<file path="src/rtl/smart_vending_machine.sv">
// Vending controller: accepts one payment in IDLE, vends one or more products
// from the credit, then returns change or refunds on insufficient funds.
module smart_vending_machine (
  input  logic       clk,
  input  logic       reset,
  input  logic [7:0] money_inserted,
  input  logic [1:0] product_select,
  input  logic       buy_more,
  output logic [7:0] change,
  output logic       dispense,
  output logic       insufficient
);

  typedef enum logic [2:0] {IDLE, CHECK, VEND, CHANGE, REJECT} state_t;

  state_t     state, state_nxt;
  logic [7:0] credit, credit_nxt;
  logic [7:0] price, price_nxt;
  logic [7:0] change_nxt;
  logic       dispense_nxt, insufficient_nxt;
  logic [7:0] sel_price;

  always_comb begin
    unique case (product_select)
      2'b00:   sel_price = 8'd25;
      2'b01:   sel_price = 8'd50;
      2'b10:   sel_price = 8'd75;
      default: sel_price = 8'd100;
    endcase
  end

  // Outputs are computed one state ahead and registered, so each pulse lines
  // up with the state it belongs to.
  always_comb begin
    state_nxt        = state;
    credit_nxt       = credit;
    price_nxt        = price;
    change_nxt       = 8'd0;
    dispense_nxt     = 1'b0;
    insufficient_nxt = 1'b0;
    unique case (state)
      IDLE: begin
        if (money_inserted != 8'd0) begin
          credit_nxt = money_inserted;
          price_nxt  = sel_price;
          state_nxt  = CHECK;
        end
      end
      CHECK: begin
        if (credit >= price) begin
          credit_nxt   = credit - price;
          dispense_nxt = 1'b1;
          state_nxt    = VEND;
        end else begin
          insufficient_nxt = 1'b1;
          change_nxt       = credit;
          credit_nxt       = 8'd0;
          state_nxt        = REJECT;
        end
      end
      VEND: begin
        // Repeat purchase only if it is already known to be affordable.
        if (buy_more && credit >= sel_price) begin
          price_nxt = sel_price;
          state_nxt = CHECK;
        end else begin
          change_nxt = credit;
          credit_nxt = 8'd0;
          state_nxt  = CHANGE;
        end
      end
      CHANGE:  state_nxt = IDLE;
      REJECT:  state_nxt = IDLE;
      default: state_nxt = IDLE;
    endcase
  end

  always_ff @(posedge clk or posedge reset) begin
    if (reset) begin
      state        <= IDLE;
      credit       <= 8'd0;
      price        <= 8'd0;
      change       <= 8'd0;
      dispense     <= 1'b0;
      insufficient <= 1'b0;
    end else begin
      state        <= state_nxt;
      credit       <= credit_nxt;
      price        <= price_nxt;
      change       <= change_nxt;
      dispense     <= dispense_nxt;
      insufficient <= insufficient_nxt;
    end
  end

endmodule

</file>
<file path="config.mk">
export PLATFORM = asap7
export DESIGN_NAME = smart_vending_machine
export DESIGN_NICKNAME = d
export VERILOG_FILES = /design/src/rtl/smart_vending_machine.sv
export SDC_FILE = /design/constraint.sdc
export NUM_CORES = 1
export LEC_CHECK = 0
export BUFFER_PORTS_ARGS = -buffer_cell BUFx2_ASAP7_75t_R
export CAP_MARGIN = 10
export CORE_ASPECT_RATIO = 0.9
export CORE_MARGIN = 1.2
export CORE_UTILIZATION = 34
export CORNER = BC
export DETAILED_ROUTE_END_ITERATION = 7
export SKIP_CTS_REPAIR_TIMING = 1
export SLEW_MARGIN = 20
export SYNTH_ARGS = -nofsm -noshare
export SYNTH_HDL_FRONTEND = slang
export SYNTH_SLANG_ARGS = --single-unit
</file>
<file path="constraint.sdc">
# times in ps, capacitances in fF
create_clock -name clk -period 680 [get_ports clk]
set_input_delay 34 -clock clk [delete_from_list [all_inputs] [get_ports clk]]
set_output_delay 34 -clock clk [all_outputs]
set_load 5 [all_outputs]
</file>
======== After elaboration in Yosys (flattened, before gate mapping) ========
Index checks and enable logic that the tools add are counted.
word-level totals
  register bits ........................... 29
  latch bits .............................. 0
  bits in writable memories ............... 0
  ROM bits ................................ 0
  bits of input ports ..................... 13
  output and inout bits ................... 10
  logic and storage cells ................. 43
  memories ................................ 0
cells by class
  add/subtract/negate cells ............... 1
  multiply operators ...................... 0
  divide/modulo/power cells ............... 0
  magnitude comparators ................... 2
  eq/ne operators ......................... 7
  shift operators ......................... 0
  mux-type cells .......................... 19
  bitwise gates (word level) .............. 0
  reduce and logical (&&, ||, !) cells .... 8
operators by type and width
  operator              number
  $mux W8               7
  $pmux W8 S2           2
  $pmux W8 S3           1
  $pmux W7 S3           1
  $ge A8 B8 Y1          2
  $pmux W3 S3           1
  $reduce_bool A8 Y1    1
  $sub A8 B8 Y8         1
  $mux W3               2
  $ne A2 B2 Y1 const B  3
  $reduce_and A3 Y1     2
  $mux W1               4
  $eq A3 B1 Y1 const B  1
  $eq A3 B2 Y1 const B  1
  $logic_not A3 Y1      1
  $reduce_bool A3 Y1    1
  $eq A2 B1 Y1 const B  1
  $eq A2 B2 Y1 const B  1
  $logic_not A2 Y1      1
  $mux W2               1
  $reduce_bool A2 Y1    1
  $logic_and A1 B1 Y1   1

======== Longest topological paths before layout ========
  depth in word-level cells ............... 6
  gate-level depth with buffers ........... 12
  mapped depth without buffers ............ 11

======== Worst setup path after synthesis ========
OpenSTA, ideal clock, no wires.
  path kind ............................... reg2reg
  start ................................... register price[3]
  end ..................................... register credit[1]
  library setup time ...................... 15.3 ps
  data arrival time ....................... 245.3 ps
  data required time ...................... 664.7 ps
  setup slack ............................. 419.4 ps
  stages on the path, launching flop included .. 13
  buffers on the path ..................... 1
  clock period less this slack ............ 260.6 ps
  path through ............................ DFFASRHQNx1 > BUFx6f > INVx1 > AND2x2 > FAx1 > INVx1 > FAx1 > AND3x1 > AOI221x1 > OA21x2 > INVx8 > AOI221x1 > AOI21x1
between the ends
  longest elaborated chain between the ends .. 3
RTL lines
  element                 line  text
  from (decl)             18    logic [7:0] price, price_nxt;
  from (signal assigned)  89    price <= price_nxt;
  $ge A8 B8 Y1            50    if (credit >= price) begin
  $mux W8                 50
  $pmux W8 S3             41    unique case (state)
  to (signal assigned)    88    credit <= credit_nxt;
  to (decl)               17    logic [7:0] credit, credit_nxt;
Every way passes these cells.
A chain may end at the register's enable or synchronous reset.

======== Worst setup path after layout ========
Same ends and word-level chain as after synthesis.

==> results.md <==
- Outcome: complete, no violations
- Area grow syn2layout: 13.1%
- DRT iter0 DRCs: between 90 and 100
- Required time of the critical path: slightly above 700 ps
- Seq cells post-synth: 27
- Max Buffers Root-to-Sink: 2
- Number of diodes: 0
- CTS Buf Count: 3
- Fin worst setup slack: about 380 ps
- Total Power: 0.432 mW
- Fmax: ~3300 MHz
- DP HPWL: between 300 and 400 µm
- TNS Setup: 0 ps
- Top FF cell, synth: DFFASRHQNx1
- Core Region: 71.0 µm²
- Cell Area, Synth: between 20 and 30 µm²
- Post-route cell area: slightly below 30 µm²
- Placed cells: approximately 270
- Synth warn: 1
- Final setup violation count: 0
- Post-Route WL: ~450 µm
- Worst Setup Path Type: flip-flop to flip-flop
- Worst Hold Class: primary input to flip-flop
- Place WS: approximately 390 ps
- Worst path max stage delay: a little over 70 ps
- LEAKAGE: 12.9 nW
- TritonCTS clock tree: done
- Worst path cell trace: INVx1 > AND2x2 > FAx1 > INVx1 > FAx1 > AND3x1 > AOI221x1 > OA21x2 > INVx8 > AOI221x1 > AOI21x1
- Clock slew at reported path FFs: about 35 ps
- Die Wd: around 12 µm
- Crit end category: flip-flop
- First-pass GRT wire length: around 750 µm
- CP arrival: ~330 ps
- VDD IR max: between 0.002 and 0.003 V
- ANT nets after route: 0
- Gpl congestion: between 0.5 and 0.6
- # IOs: 23
- Min Tclk post-route: 301 ps
- Multi-input logic area: around 13 µm²
- Mean post-synth cell area: about 0.15 µm²
- Largest net degree at the start of global routing: 28
- Worst Path Max Fanout: 10
- RSZ-0062 raised after global routing: no
- Die height: about 11 µm
- Slew @ Worst Pin: about 170 ps
- CTS Sinks: 27
- Post-synth ARST share: 100%
- Hold slack: roughly 5.5 ps
- Root Driver: BUFx2
- CP max stage cell: DFFASRHQNx1
- Max-cap viol count: 0
- FF+latch area: between 10 and 15 µm²
- Routed vias: between 1500 and 2000
- Gr usage total: between 4 and 5%
- Placed Area: 28.7 µm²
- Wire per inst: approximately 1.6 µm
- Vias in the first global route: ~1600
- Die area: roughly 120 µm²
- Vias/cell: just over 6
- Synth unique cells: 35
- I/O Buffers: 22
- Fillers: 380
- Register area share after synthesis: between 30 and 40%
- Rel. slew slack: between 40% and 50%
- Final Util: 40.8%
- First drt pass iteration count: 2
- Final worst-path cycle share: between 40% and 50%
- Fin cells: approximately 280
- Starting Density: between 30% and 40%
- Final nets: around 230
- CP top delay family: flip-flops
- CP Launch Type: flip-flop
- Worst Skew: about 4.4 ps
- WP buf/inv: 3
- Share of cells above drive strength 1: between 20% and 30%
- GRT overflow: 0
- Syn Inst Count: 176
- Most frequent cells in the layout: 27 x INVx1, 27 x DFFASRHQNx1, 27 x TIEHIx1
- Final Max Tran Viols: 0
- Hold Fails Final Rpt: 0
- PwrDens: approximately 15000 nW/µm²
- DR DRC count: 0
- H-tree depth: 1
- Core Rows: 29
- Clock latency at the later pin of the worst-skew pair: approximately 40 ps
[path summary, 6_finish.rpt]
| kind | startpoint | endpoint | slack [ps] | cells after the start |
|---|---|---|---|---|
| hold / removal | money_inserted[0] | credit[0]$_DFFE_PP0P_ | 6 | 3 |
| setup reg to reg | price[3]$_DFFE_PP0P_ | credit[1]$_DFFE_PP0P_ | 379 | 11 |
| setup / recovery | price[3]$_DFFE_PP0P_ | credit[1]$_DFFE_PP0P_ | 379 | 11 |
| max in group asynchronous | reset | price[1]$_DFFE_PP0P_ | 621 | 2 |
| hold reg to reg | price[1]$_DFFE_PP0P_ | price[1]$_DFFE_PP0P_ | 39 | 1 |
| min in group asynchronous | reset | change[7]$_DFF_PP0_ | 31 | 2 |
[Yosys cell counts, drive strengths merged (3+ instances only)]
master / number / area share (%)
AOI221: 3 / 2.4
DFFASRHQN: 27 / 40
AND2: 10 / 3.4
AO221: 4 / 2.3
OA33: 3 / 1.7
INV: 29 / 5.4
AND3: 5 / 1.7
BUF: 11 / 5.4
OR3: 3 / 1.1
NAND2: 9 / 3.1
OA21: 6 / 2.4
NOR2: 12 / 4.1
AO21: 7 / 2.4
AOI21: 7 / 3.2
AOI22: 7 / 4.0
OAI22: 5 / 2.8
MAJ: 3 / 1.5
XNOR2: 7 / 4.4
AO22: 6 / 3.1
[layer usage]
layer  GRT usage (%)  vias up  wire, µm
M1                 -      649         -
M2              10.8      944       191
M3              9.19       59       208
M4              1.70       14        31
M5              1.37        0        16
M6                 0        0         0
M7                 0        -         0
[flip-flops by register name (all words and copies together) (netlist names)]
signal / count
dispense: 1
change: 8
insufficient: 1
state: 3
credit: 8
price: 6
[where the power goes]
| group | switching (mW) | internal, mW |
|---|---|---|
| logic | 0.150 | 0.128 |
| clock network | 0.0197 | 0.00717 |
| registers | 0.0341 | 0.0930 |
[final cells by class]
class / count / area share, %
Sequential cell: 27 / 35.3
Inverter: 29 / 4.78
Multi-Input combinational cell: 108 / 43.4
Clock buffer: 3 / 0.754
Timing Repair Buffer: 22 / 5.53
Tie cell: 27 / 4.07
Tap cell: 58 / 5.83
Clock inverter: 1 / 0.302
[tightest hold or removal path: stages]
cell and delay [ps]:
BUFx2 12, AOI22x1 7, OAI22x1 6
[cell families (layout without fill, tap and decap cells)]
| logic type | Yosys count | count (layout) | synth area share (%) |
|---|---|---|---|
| simple gates | 45 | 45 | 15.9 |
| fa+ha+maj | 5 | 5 | 3.13 |
| xor+xnor | 7 | 7 | 4.38 |
| buf+inv | 40 | 55 | 10.8 |
| compound gates | 51 | 51 | 25.7 |
| flops | 27 | 27 | 39.9 |
| other cells | 1 | 27 | 0.171 |
Note: power is estimated with default switching activity, not from simulation.
